`config.mk`:
```
export PLATFORM = ihp-sg13g2
export DESIGN_NAME = rotor_stepper
export DESIGN_NICKNAME = d
export VERILOG_FILES = /design/src/rtl/rotor_stepper.sv
export SDC_FILE = /design/constraint.sdc
export NUM_CORES = 1
export LEC_CHECK = 0
export BUFFER_PORTS_ARGS = -buffer_cell sg13g2_buf_2
export CORE_UTILIZATION = 55
export DETAILED_ROUTE_END_ITERATION = 10
export GPL_TIMING_DRIVEN = 0
export PLACE_DENSITY = 0.88
export RECOVER_POWER = 50
export SLEW_MARGIN = 15
export SYNTH_ARGS = -nofsm -noshare
export SYNTH_HDL_FRONTEND = slang
export SYNTH_SLANG_ARGS = --single-unit
```
`constraint.sdc`:
```
create_clock -name clk -period 2.75 [get_ports clk]
set_input_delay 0.275 -clock clk [delete_from_list [all_inputs] [get_ports clk]]
set_output_delay 0.275 -clock clk [all_outputs]
set_load 0.01 [all_outputs]
```
`src/rtl/rotor_stepper.sv`:
```
// Three-rotor odometer stepper: advances rotor offsets on each accepted key and emits a registered encipher request.
// Optional macro ROTOR_STEPPER_DOUBLE_STEP_EN selects historic double-stepping of the middle rotor.
module rotor_stepper #(
  parameter int unsigned NOTCH1 = 16,
  parameter int unsigned NOTCH2 = 4
) (
  input  logic       clk,
  input  logic       reset,
  input  logic       key_valid,
  input  logic [4:0] key_in,
  input  logic       load,
  input  logic [4:0] load_pos1,
  input  logic [4:0] load_pos2,
  input  logic [4:0] load_pos3,
  output logic [4:0] rot1,
  output logic [4:0] rot2,
  output logic [4:0] rot3,
  output logic [4:0] key_out,
  output logic       out_valid
);

  localparam logic [4:0] N1 = NOTCH1[4:0];
  localparam logic [4:0] N2 = NOTCH2[4:0];

  logic [4:0] rot1_q, rot1_d;
  logic [4:0] rot2_q, rot2_d;
  logic [4:0] rot3_q, rot3_d;
  logic [4:0] key_q, key_d;
  logic       valid_q, valid_d;
  logic       accept;
  logic       step2;
  logic       step3;

  function automatic logic [4:0] inc26(input logic [4:0] v);
    return (v >= 5'd25) ? 5'd0 : v + 5'd1;
  endfunction

  function automatic logic [4:0] clamp26(input logic [4:0] v);
    return (v >= 5'd26) ? 5'd0 : v;
  endfunction

  // Handshake: no backpressure. A key is taken whenever key_valid is high with a legal
  // letter code and no load; out_valid pulses exactly one cycle later for that key only.
  assign accept = key_valid && (key_in >= 5'd1) && (key_in <= 5'd26) && !load;

  // Notch tests use pre-step values so all three rotors update together.
`ifdef ROTOR_STEPPER_DOUBLE_STEP_EN
  assign step2 = (rot1_q == N1) || (rot2_q == N2);
  assign step3 = (rot2_q == N2);
`else
  assign step2 = (rot1_q == N1);
  assign step3 = step2 && (rot2_q == N2);
`endif

  always_comb begin
    rot1_d  = rot1_q;
    rot2_d  = rot2_q;
    rot3_d  = rot3_q;
    key_d   = key_q;
    valid_d = 1'b0;
    if (load) begin
      rot1_d = clamp26(load_pos1);
      rot2_d = clamp26(load_pos2);
      rot3_d = clamp26(load_pos3);
    end else if (accept) begin
      rot1_d  = inc26(rot1_q);
      rot2_d  = step2 ? inc26(rot2_q) : rot2_q;
      rot3_d  = step3 ? inc26(rot3_q) : rot3_q;
      key_d   = key_in;
      valid_d = 1'b1;
    end
  end

  always_ff @(posedge clk) begin
    if (reset) begin
      rot1_q  <= 5'd0;
      rot2_q  <= 5'd0;
      rot3_q  <= 5'd0;
      key_q   <= 5'd0;
      valid_q <= 1'b0;
    end else begin
      rot1_q  <= rot1_d;
      rot2_q  <= rot2_d;
      rot3_q  <= rot3_d;
      key_q   <= key_d;
      valid_q <= valid_d;
    end
  end

  assign rot1      = rot1_q;
  assign rot2      = rot2_q;
  assign rot3      = rot3_q;
  assign key_out   = key_q;
  assign out_valid = valid_q;

endmodule

```
== After elaboration in Yosys (flattened, before gate mapping) ==
Cells that the tools add are included.

* Bits of input ports: 24
* Logic and storage cells: 46
* Flip-flop bits (word level): 21
* Output and inout port bits: 21

* Multiplexer cells: 15
* $lt $le $gt $ge: 8
* Bitwise gates (word level): 1
* Reductions and logical operators: 12
* Add/sub/neg operators: 3
* Equality and inequality tests: 2

{| class="wikitable"
|+ Operators with widths
! operator !! number
|-
| 5-bit two-way mux || 14
|-
| 5-bit >= comparator (second input constant) || 6
|-
| 5-bit by 1-bit adder with 5-bit output (second input constant) || 3
|-
| 2-bit AND reduction || 3
|-
| 2-bit nonzero test || 3
|-
| 5-bit by 3-bit equality test with 1-bit output (second input constant) || 1
|-
| 5-bit equality test (second input constant) || 1
|-
| 5-bit by 1-bit >= comparator with 1-bit output (second input constant) || 1
|-
| 5-bit less-or-equal comparator (second input constant) || 1
|-
| 1-bit logical AND || 4
|-
| 2-bit OR reduction || 1
|-
| 1-bit zero test || 1
|-
| 1-bit two-way mux || 1
|-
| 1-bit NOT || 1
|}

== Depth between registers and ports, before layout ==
Gate-level depths: netlist of run 1.

* Word-level depth: 6
* Gate-level depth with buffers: 7

== Worst setup path before layout of run 1 ==
OpenSTA, ideal clock, no wires.

* Kind: in2reg
* Start point: in key_in[1]
* End point: reg key_q[0] (netlist: key_out[0])
* Arrival time: 1046 ps
* Path slack: 1580 ps
* Data required time: 2626 ps
* Stages: 5
* Cell sequence: a21o_1 a221oi_1 nand2_2 mux2_1 nor2b_1

* Cells in the longest elaborated chain, start to end: 5
* Elaborated cells on any way between the ends: 6
* Classes of those cells: 2 x order compare; 4 x reduce/logical

{| class="wikitable"
|+ RTL lines
! element !! line !! text
|-
| start, declared || 10 || <nowiki>input logic [4:0] key_in,</nowiki>
|-
| 5-bit by 1-bit >= comparator with 1-bit output || 44 || <nowiki>assign accept = key_valid && (key_in >= 5'd1) && (key_in <= 5'd26) && !load;</nowiki>
|-
| 1-bit logical AND || 44 ||
|-
| 1-bit logical AND * (2 in series) || 44 ||
|-
| 2-bit AND reduction (no source line) * || n/a ||
|-
| end signal, assigned || 85 || <nowiki>key_q <= key_d;</nowiki>
|-
| end, declared || 28 || <nowiki>logic [4:0] key_q, key_d;</nowiki>
|}

Mark *: on every way between the ends. The rest lies on a longest branch, timed or not.
A chain may end at the register's enable or synchronous reset.

== Worst setup path after layout of run 1 ==
* Start point: reg rot1_q[0] (netlist: rot1[0])
* End point: reg rot3_q[0] (netlist: rot3[0])

* Cells in the longest elaborated chain, start to end: 4

{| class="wikitable"
|+ RTL lines
! element !! line !! text
|-
| start, declared || 25 || <nowiki>logic [4:0] rot1_q, rot1_d;</nowiki>
|-
| start signal, assigned || 82 || <nowiki>rot1_q <= rot1_d;</nowiki>
|-
| 5-bit equality test || 51 || <nowiki>assign step2 = (rot1_q == N1);</nowiki>
|-
| 1-bit logical AND || 52 || <nowiki>assign step3 = step2 && (rot2_q == N2);</nowiki>
|-
| 2-bit nonzero test (no source line) || n/a ||
|-
| 2-bit AND reduction (no source line) || n/a ||
|-
| end signal, assigned || 84 || <nowiki>rot3_q <= rot3_d;</nowiki>
|-
| end, declared || 27 || <nowiki>logic [4:0] rot3_q, rot3_d;</nowiki>
|}

No other way between the ends.

==> out/metrics.csv, run 1 <==
metric,value,unit
crit_required,2810,ps
synth_mux_area_frac,0.0283,
finClkSkew,11.8,ps
layout-drive-gt1-share,0.124,
total_power,0.667,mW
multi_input_area,1440,um2
ys.flop_type,dfrbpq_1,
route.detailed.drc,0,
drt-initial-drc-count,187,
status,finished clean,
cts_tree,built,
holdPathStages,3,
fmax,757,MHz
routed_wl,5570,um
dpl.hpwl,4570,um
synth_top_cell_by_area,dfrbpq_1,
die_area,10900,um2
vias,1497,
synth_cells,188,
seq_area_frac_synth,0.391,
power_frac_comb,0.165,
vdd_drop_max,2720,uV
clock_sinks,21,
tns,0,ps
path_clk_slew,70,ps
top_level_ports,45,
coreArea,4410,um2
post-route-period-util,0.481,
placed_cells,258,
critPathSlowestCell,dfrbpq_1,
rsz0062_at_grt,no,
yosys.area.top_type_share,0.391,
max_slew_margin,0.844,
nWellTaps,0,
cts-root-buf,buf_2,
slowest_delay,260,ps
grt_usage,0.0766,
fin_area,3240,um2
finalMaxSlewViolations,0,
antenna_found_initial,0,
die-width,104,um
grt_pass1_vias,1553,
tightest_slew,392,ps
placed_area,3220,um2
cp.depth,6,
period_needed,1320,ps
crit_path_max_fanout,8,
clkPwrFrac,0.164,
areaGrowthSynthToFinish,23.2,%
path_cells,"or3_1, nor4_1, a21oi_2, buf_1, and2_1, nor3_1",
post-route-util,0.735,
internal_power,0.522,mW
clk_latency,200,ps
drv_fanout,0,
synth_xor_area_frac,0.0276,
rows,17,
p_sw,0.145,mW
grt_overflow,0,
cts_buffers,5,
grt_max_degree,9,
post-cts-setup-buffers,0,
pwr-share-seq,0.671,
worst-setup-path-type,reg2reg,
holdBufCountCts,0,
ff_latch_area,1030,um2
synth_compound_area_frac,0.195,
syn_area,2630,um2
leakage,81.6,nW
crit_buf_inv,1,
synth_cell_types,31,
yosysWarnings,1,
yosys-top-cells-area,"dfrbpq_1, a221oi_1, nor2_1",
reg2reg_depth,6,
cts.path.max_buffers,2,
finalHoldViolCount,0,
min_path_type,in2reg,
cp_data_arrival_time,1380,ps
synth_comb_area_leader,simple AND/OR/NAND/NOR gates,
nFillCells,250,
viasPerCell,5.63,
hold_ws,253,ps
startpoint_type,register,
dp_slack,1270,ps
start_util,0.597,
fin_cells,266,
routabilityCongestion,0.499,
ant_nets,0,
setup_ws,1430,ps
nets,289,
max-cap-violations,0,
wl_per_cell,20.9,um
powerDensity,206,nW/um2
htreeDepth,2,
dieHeight,104,um
drtPass1Iterations,4,
yosys.area_share.simple,0.296,
switching_share,0.218,
cp_top_family,simple AND/OR/NAND/NOR gates,
post_cts_resized,0,
antenna_cells,0,
end_kind,register,
port_buffers,43,
grt_pass1_wl,9370,um
avgSynthCellArea,14.0,um2
setup_violations,0,
ys_ff_latch,21,
==> routing by layer <==
| metal | vias to the layer above | wire length (um) | GRT usage |
|---|---|---|---|
| Metal5 | - | 0 | 0 |
| Metal2 | 639 | 3060 | 0.208 |
| Metal4 | 0 | 221 | 0.00180 |
| Metal3 | 51 | 2290 | 0.110 |
| Metal1 | 807 | - | - |
==> cell usage after synthesis (8+ instances only) <==
master	instances
a21o_1	8
dfrbpq_1	21
nor3_1	13
nand2_1	12
nor2_1	18
nor2b_1	11
inv_1	19
and2_1	8
a21oi_1	10
o21ai_1	13
nand3_1	9
a221oi_1	9
==> flip-flops by register name (all words and copies together) (netlist names) <==
name,cells
key_out,5
out_valid,1
rot1,5
rot2,5
rot3,5
==> power by group through the flow <==
stage               clock (mW)  combinational, mW  sequential [mW]
floorplan                    0             0.0639            0.456
global placement             0              0.106            0.456
detailed placement           0              0.112            0.455
CTS                      0.111              0.113            0.447
global route             0.124              0.123            0.449
finish                   0.109              0.110            0.447
==> cell usage in the layout (no fill, tap or decap) <==
cell type / count
nand2_2: 1
nor2b_1: 11
buf_8: 1
buf_1: 32
a221oi_1: 9
and3_1: 1
nor3_1: 13
nand3b_1: 1
a21o_1: 8
or3_1: 3
nor4_2: 1
xor2_1: 1
a21oi_1: 10
dfrbpq_1: 21
or4_1: 1
a22oi_1: 4
buf_2: 27
tiehi: 21
nand2_1: 12
nand4_1: 1
inv_1: 22
nor4_1: 3
nor2_1: 18
o21ai_1: 13
or2_1: 2
nand2b_1: 2
xnor2_1: 4
and2_1: 8
a21oi_2: 2
mux2_2: 1
mux2_1: 3
nand3_1: 9
==> path summary, 6_finish.rpt <==
path	start	to	slack, ps
max	rot1[0]	rot3[0]	1430
min	key_in[3]	key_out[3]	250
max reg2reg	rot1[0]	rot3[0]	1430
min reg2reg	key_out[4]	key_out[4]	310
==> layout make-up <==
| cell class | instances | share of cell area |
|---|---|---|
| plain buffers | 5 | 0.0162 |
| clock buffers | 5 | 0.0140 |
| clock inverters | 3 | 0.00504 |
| inverters | 19 | 0.0319 |
| multi-input cells | 142 | 0.444 |
| flip-flops and latches | 21 | 0.317 |
| tie cells | 21 | 0.0470 |
| repair buffers | 50 | 0.124 |
==> kinds of logic (layout without fill, tap and decap cells) <==
group           count (synthesis)  count (layout)
simple gates                   87              87
flops                          21              21
other cells                     1              21
buf+inv                        24              82
mux                             4               4
compound gates                 46              46
xor+xnor                        5               5
==> worst reg2reg max path, stage delays in order, from the launching register on <==
cell and delay [ps]:
dfrbpq_1 260, or3_1 200, nor4_1 230, a21oi_2 120, buf_1 160, and2_1 110
nor3_1 90
Note: power is estimated with default switching activity, not from simulation.
==> run 2, diff against run 1 <==
Settings changed: CORE_UTILIZATION 55 to 53, PLACE_DENSITY 0.88 to 0.86.
Clock period 2.75 ns to 1.25 ns, I/O delays scaled along.
==> out/metrics.csv, run 2 (same netlist as run 1, synthesis figures left out) <==
metric,value,unit,change
fmax,866,MHz,+14%
slowest_delay,230,ps,-30 ps
post-route-period-util,0.924,,+0.444
top_level_ports,45,,unchanged
grt_usage,0.0709,,-0.00568
routed_wl,5490,um,-1.4%
fin_area,3310,um2,+2.2%
rsz0062_at_grt,no,,
nets,291,,+0.69%
viasPerCell,5.62,,-0.22%
wl_per_cell,20.5,um,-2.2%
max-cap-violations,0,,unchanged
min_path_type,in2reg,,
fin_cells,268,,+0.75%
crit_path_max_fanout,8,,unchanged
areaGrowthSynthToFinish,25.8,%,
grt_max_degree,9,,unchanged
drt-initial-drc-count,116,,-38%
layout-drive-gt1-share,0.153,,+0.0289
die_area,11100,um2,+2.5%
drtPass1Iterations,4,,unchanged
start_util,0.552,,-0.0447
antenna_cells,0,,unchanged
cts-root-buf,buf_4,,
wl_metal4,129,um,-42%
worst-setup-path-type,reg2reg,,
clk_latency,190,ps,about the same
finalHoldViolCount,0,,unchanged
cts.path.max_buffers,2,,unchanged
cts_tree,built,,
finClkSkew,6.06,ps,-5.79 ps
vias,1505,,+0.53%
routabilityCongestion,0.516,,+3.6%
final_cell_mix,"buf_1, buf_2, inv_1",,
grt_pass1_vias,1570,,+1.1%
layout_commonest_cell,buf_1,,
placed_area,3220,um2,unchanged
clock_sinks,21,,unchanged
nWellTaps,0,,unchanged
route.detailed.drc,0,,unchanged
grt_overflow,0,,unchanged
dieHeight,105,um,+1.2%
wl_metal2,2880,um,-6.0%
period_needed,1160,ps,-166 ps
setup_violations,0,,unchanged
leakage,98.1,nW,+20%
finalMaxSlewViolations,0,,unchanged
status,finished clean,,
cts_buffers,5,,unchanged
dpl.hpwl,4420,um,-3.3%
placed_cells,258,,unchanged
die-width,105,um,+1.2%
grt_pass1_wl,8840,um,-5.6%
path_cells,"or3_1, nor2_1, a21oi_2, buf_1, nor4_1, nor3_1",,
path_clk_slew,40,ps,-30 ps
port_buffers,43,,unchanged
cp_data_arrival_time,1220,ps,-160 ps
ant_nets,0,,unchanged
rows,18,,+1
tightest_slew,364,ps,-28.1 ps
startpoint_type,register,,
wl_metal3,2490,um,+8.6%
vdd_drop_max,3970,uV,+46%
antenna_found_initial,0,,unchanged
powerDensity,466,nW/um2,+130%
drv_fanout,0,,unchanged
hold_ws,142,ps,-111 ps
htreeDepth,2,,unchanged
post-route-util,0.695,,-0.0403
max_slew_margin,0.855,,+0.0112
coreArea,4770,um2,+8.1%
crit_required,1320,ps,-1490 ps
critPathSlowestCell,dfrbpq_2,,
end_kind,register,,
## run 2: power by group
| part | internal [mW] | switching (mW) |
|---|---|---|
| clock | 0.154 | 0.151 |
| combinational | 0.113 | 0.133 |
| sequential | 0.959 | 0.0327 |
| total | 1.23 | 0.317 |
## run 2: worst paths after layout
path | start | endpoint | slack, ps | depth (start not counted)
setup / recovery | rot1[0] | rot2[4] | 90 | 6
setup reg to reg | rot1[0] | rot2[4] | 90 | 6
hold reg to reg | key_out[3] | key_out[3] | 310 | 2
hold / removal | key_in[3] | key_out[3] | 140 | 3
## run 2: metal layers
layer	vias up	GRT usage	share of wire
Metal1	815	-	-
Metal4	0	0	0.023
Metal2	654	0.178	0.52
Metal5	-	0	0
Metal3	36	0.114	0.45
## run 2: through the flow
stage	setup slack [ps]	setup TNS (ps)	total power, mW
after global routing	7.98	0	1.61
after detailed placement	-56.3	-241	1.25
final	94.7	0	1.54
after CTS	37.1	0	1.55
after floorplan	148	0	1.14
after global placement	8.78	0	1.24
## run 2: layout make-up
cell class                      instances  area [um2]
Sequential cell                        21        1030
Multi-Input combinational cell        142        1450
Clock buffer                            5        72.6
Inverter                               19         103
Buffer                                  5        52.6
Tie cell                               21         152
Fill cell                             283        1460
Clock inverter                          3        16.3
Timing Repair Buffer                   52         432
## run 2: critical path: cells and delay by family, from the launching register on
family | cells | cell delay, ps
AO/OA/AOI/OAI | 1 | 100
flip-flops | 1 | 230
AND/OR/NAND/NOR | 4 | 530
buffers and inverters | 1 | 160
## run 2: what timing repair did
item | in CTS | in global routing
gates resized for setup | 2 | 4
gates cloned | 0 | 0
setup buffers | 0 | 2
pin swaps | 0 | 1
setup endpoints to repair | 5 | 6
hold buffers | 0 | 0
==> run 3, diff against run 2 <==
==> constraint.sdc (replaced) <==
create_clock -name clk -period 1.25 [get_ports clk]
set_input_delay 0.125 -clock clk [delete_from_list [all_inputs] [get_ports clk]]
set_output_delay 0.125 -clock clk [all_outputs]
set_load 0.1 [all_outputs]
==> out/metrics.csv, run 3 (same netlist as run 1, synthesis figures left out) <==
metric,value,unit,change
status,finished clean,,
ant_nets,0,,unchanged
clk_latency,190,ps,about the same
startpoint_type,register,,
grt_usage,0.0758,,+0.00487
finalMaxSlewViolations,0,,unchanged
finalHoldViolCount,0,,unchanged
tightest_slew,428,ps,+64.1 ps
worst-setup-path-type,reg2reg,,
wl_metal2,2840,um,-1.3%
coreArea,4770,um2,unchanged
fin_cells,267,,-0.37%
final_cell_mix,"buf_1, inv_1, buf_2",,
holdBufCountCts,0,,unchanged
cp_data_arrival_time,1240,ps,+20 ps
cp_top_family,simple AND/OR/NAND/NOR gates,,
wl_per_cell,20.3,um,-0.70%
switching_share,0.267,,+0.0621
cts_buffers,5,,unchanged
antenna_found_initial,0,,unchanged
rsz0062_at_grt,no,,
port_buffers,43,,unchanged
power_frac_comb,0.225,,+0.066
hold_ws,138,ps,-3.62 ps
max_slew_margin,0.829,,-0.0256
grt_max_degree,9,,unchanged
areaGrowthSynthToFinish,26.1,%,
vias,1486,,-1.3%
setup_violations,0,,unchanged
crit_required,1320,ps,about the same
path_clk_slew,40,ps,about the same
placed_area,3240,um2,+0.56%
top_level_ports,45,,unchanged
min_from,key_in[3],,
pwr-share-seq,0.593,,-0.050
fmax,855,MHz,-1.2%
grt_pass1_wl,9410,um,+6.4%
post-route-util,0.696,,+0.00152
drv_fanout,0,,unchanged
cts-root-buf,buf_4,,
crit_buf_inv,1,,unchanged
leakage,99.2,nW,+1.2%
antenna_cells,0,,unchanged
clkPwrFrac,0.182,,-0.016
dieHeight,105,um,unchanged
die_area,11100,um2,unchanged
placed_cells,258,,unchanged
crit_path_max_fanout,8,,unchanged
startpoint,rot1[0],,
die-width,105,um,unchanged
max-cap-violations,0,,unchanged
grt_overflow,0,,unchanged
wl_metal3,2450,um,-1.6%
cts_tree,built,,
clock_sinks,21,,unchanged
total_power,1.68,mW,+8.9%
dpl.hpwl,4480,um,+1.4%
nWellTaps,0,,unchanged
wl_metal4,146,um,+13%
drt-initial-drc-count,72,,-38%
min_path_type,in2reg,,
cts.path.max_buffers,2,,unchanged
fin_area,3320,um2,+0.22%
layout-drive-gt1-share,0.172,,+0.0193
rows,18,,unchanged
r2r_start,rot1[0],,
route.detailed.drc,0,,unchanged
path_cells,"or3_1, nor2_1, a21oi_2, buf_1, nor4_1, nor3_1",,
post-route-period-util,0.936,,+0.0115
internal_power,1.23,mW,+0.42%
p_sw,0.450,mW,+42%
slowest_delay,230,ps,about the same
nFillCells,275,,-2.8%
vdd_drop_max,3450,uV,-13%
viasPerCell,5.57,,-0.89%
nets,290,,-0.34%
layout_commonest_cell,buf_1,,
finClkSkew,3.36,ps,-2.70 ps
htreeDepth,2,,unchanged
routed_wl,5430,um,-1.1%
start_util,0.552,,unchanged
period_needed,1170,ps,+14.4 ps
powerDensity,506,nW/um2,+8.7%
drtPass1Iterations,4,,unchanged
grt_pass1_vias,1553,,-1.1%
routabilityCongestion,0.514,,-0.52%
critPathSlowestCell,dfrbpq_2,,
end_kind,register,,
==> run 3: cell types whose count changed in the layout (fill, tap and decap cells not counted), sizes merged <==
cell  before  now
buf       62   61
==> run 3: power groups by stage <==
stage / Combinational (mW) / Sequential, mW / Clock [mW]
finish: 0.378 / 0.997 / 0.306
global route: 0.409 / 1.00 / 0.348
CTS: 0.383 / 0.997 / 0.317
detailed placement: 0.380 / 1.01 / 0
global placement: 0.368 / 1.01 / 0
floorplan: 0.141 / 1.14 / 0
==> run 3: worst min-delay path: cells and delay by family <==
kind / cells / cell delay (ps)
compound gates: 1 / 60
buf+inv: 2 / 100
==> run 3: timing repair <==
item	CTS	global route
resized for setup	1	4
setup endpoints to repair	5	5
setup buffers	0	1
pin swaps	0	1
==> run 3: worst paths after layout <==
check	to	slack [ps]	cells after the start
setup / recovery	rot2[4]	80	6
hold / removal	key_out[3]	140	3
setup reg to reg	rot2[4]	80	6
hold reg to reg	key_out[3]	310	2
==> run 3: area by class of cell <==
cell class	instances	area, um2	area share
repair buffers	51	425	0.128
multi-input cells	142	1450	0.437
inverters	19	103	0.0311
clock buffers	5	72.6	0.0219
plain buffers	5	52.6	0.0158
flip-flops and latches	21	1050	0.315
clock inverters	3	16.3	0.00492
tie cells	21	152	0.0459
==> run 3: through the flow <==
step	setup slack, ps	TNS [ps]
6_report	80.3	0
5_1_grt	26.5	0
4_1_cts	37.7	0
3_5_place_dp	-15.2	-27.6
3_3_place_gp	17.2	0
2_1_floorplan	29.8	0
==> run 3: per-layer routing <==
metal | up-vias | part of all wire | GRT usage
Metal1 | 812 | - | -
Metal2 | 633 | 0.52 | 0.193
Metal3 | 41 | 0.45 | 0.119
Metal4 | 0 | 0.027 | 0
Metal5 | - | 0 | 0
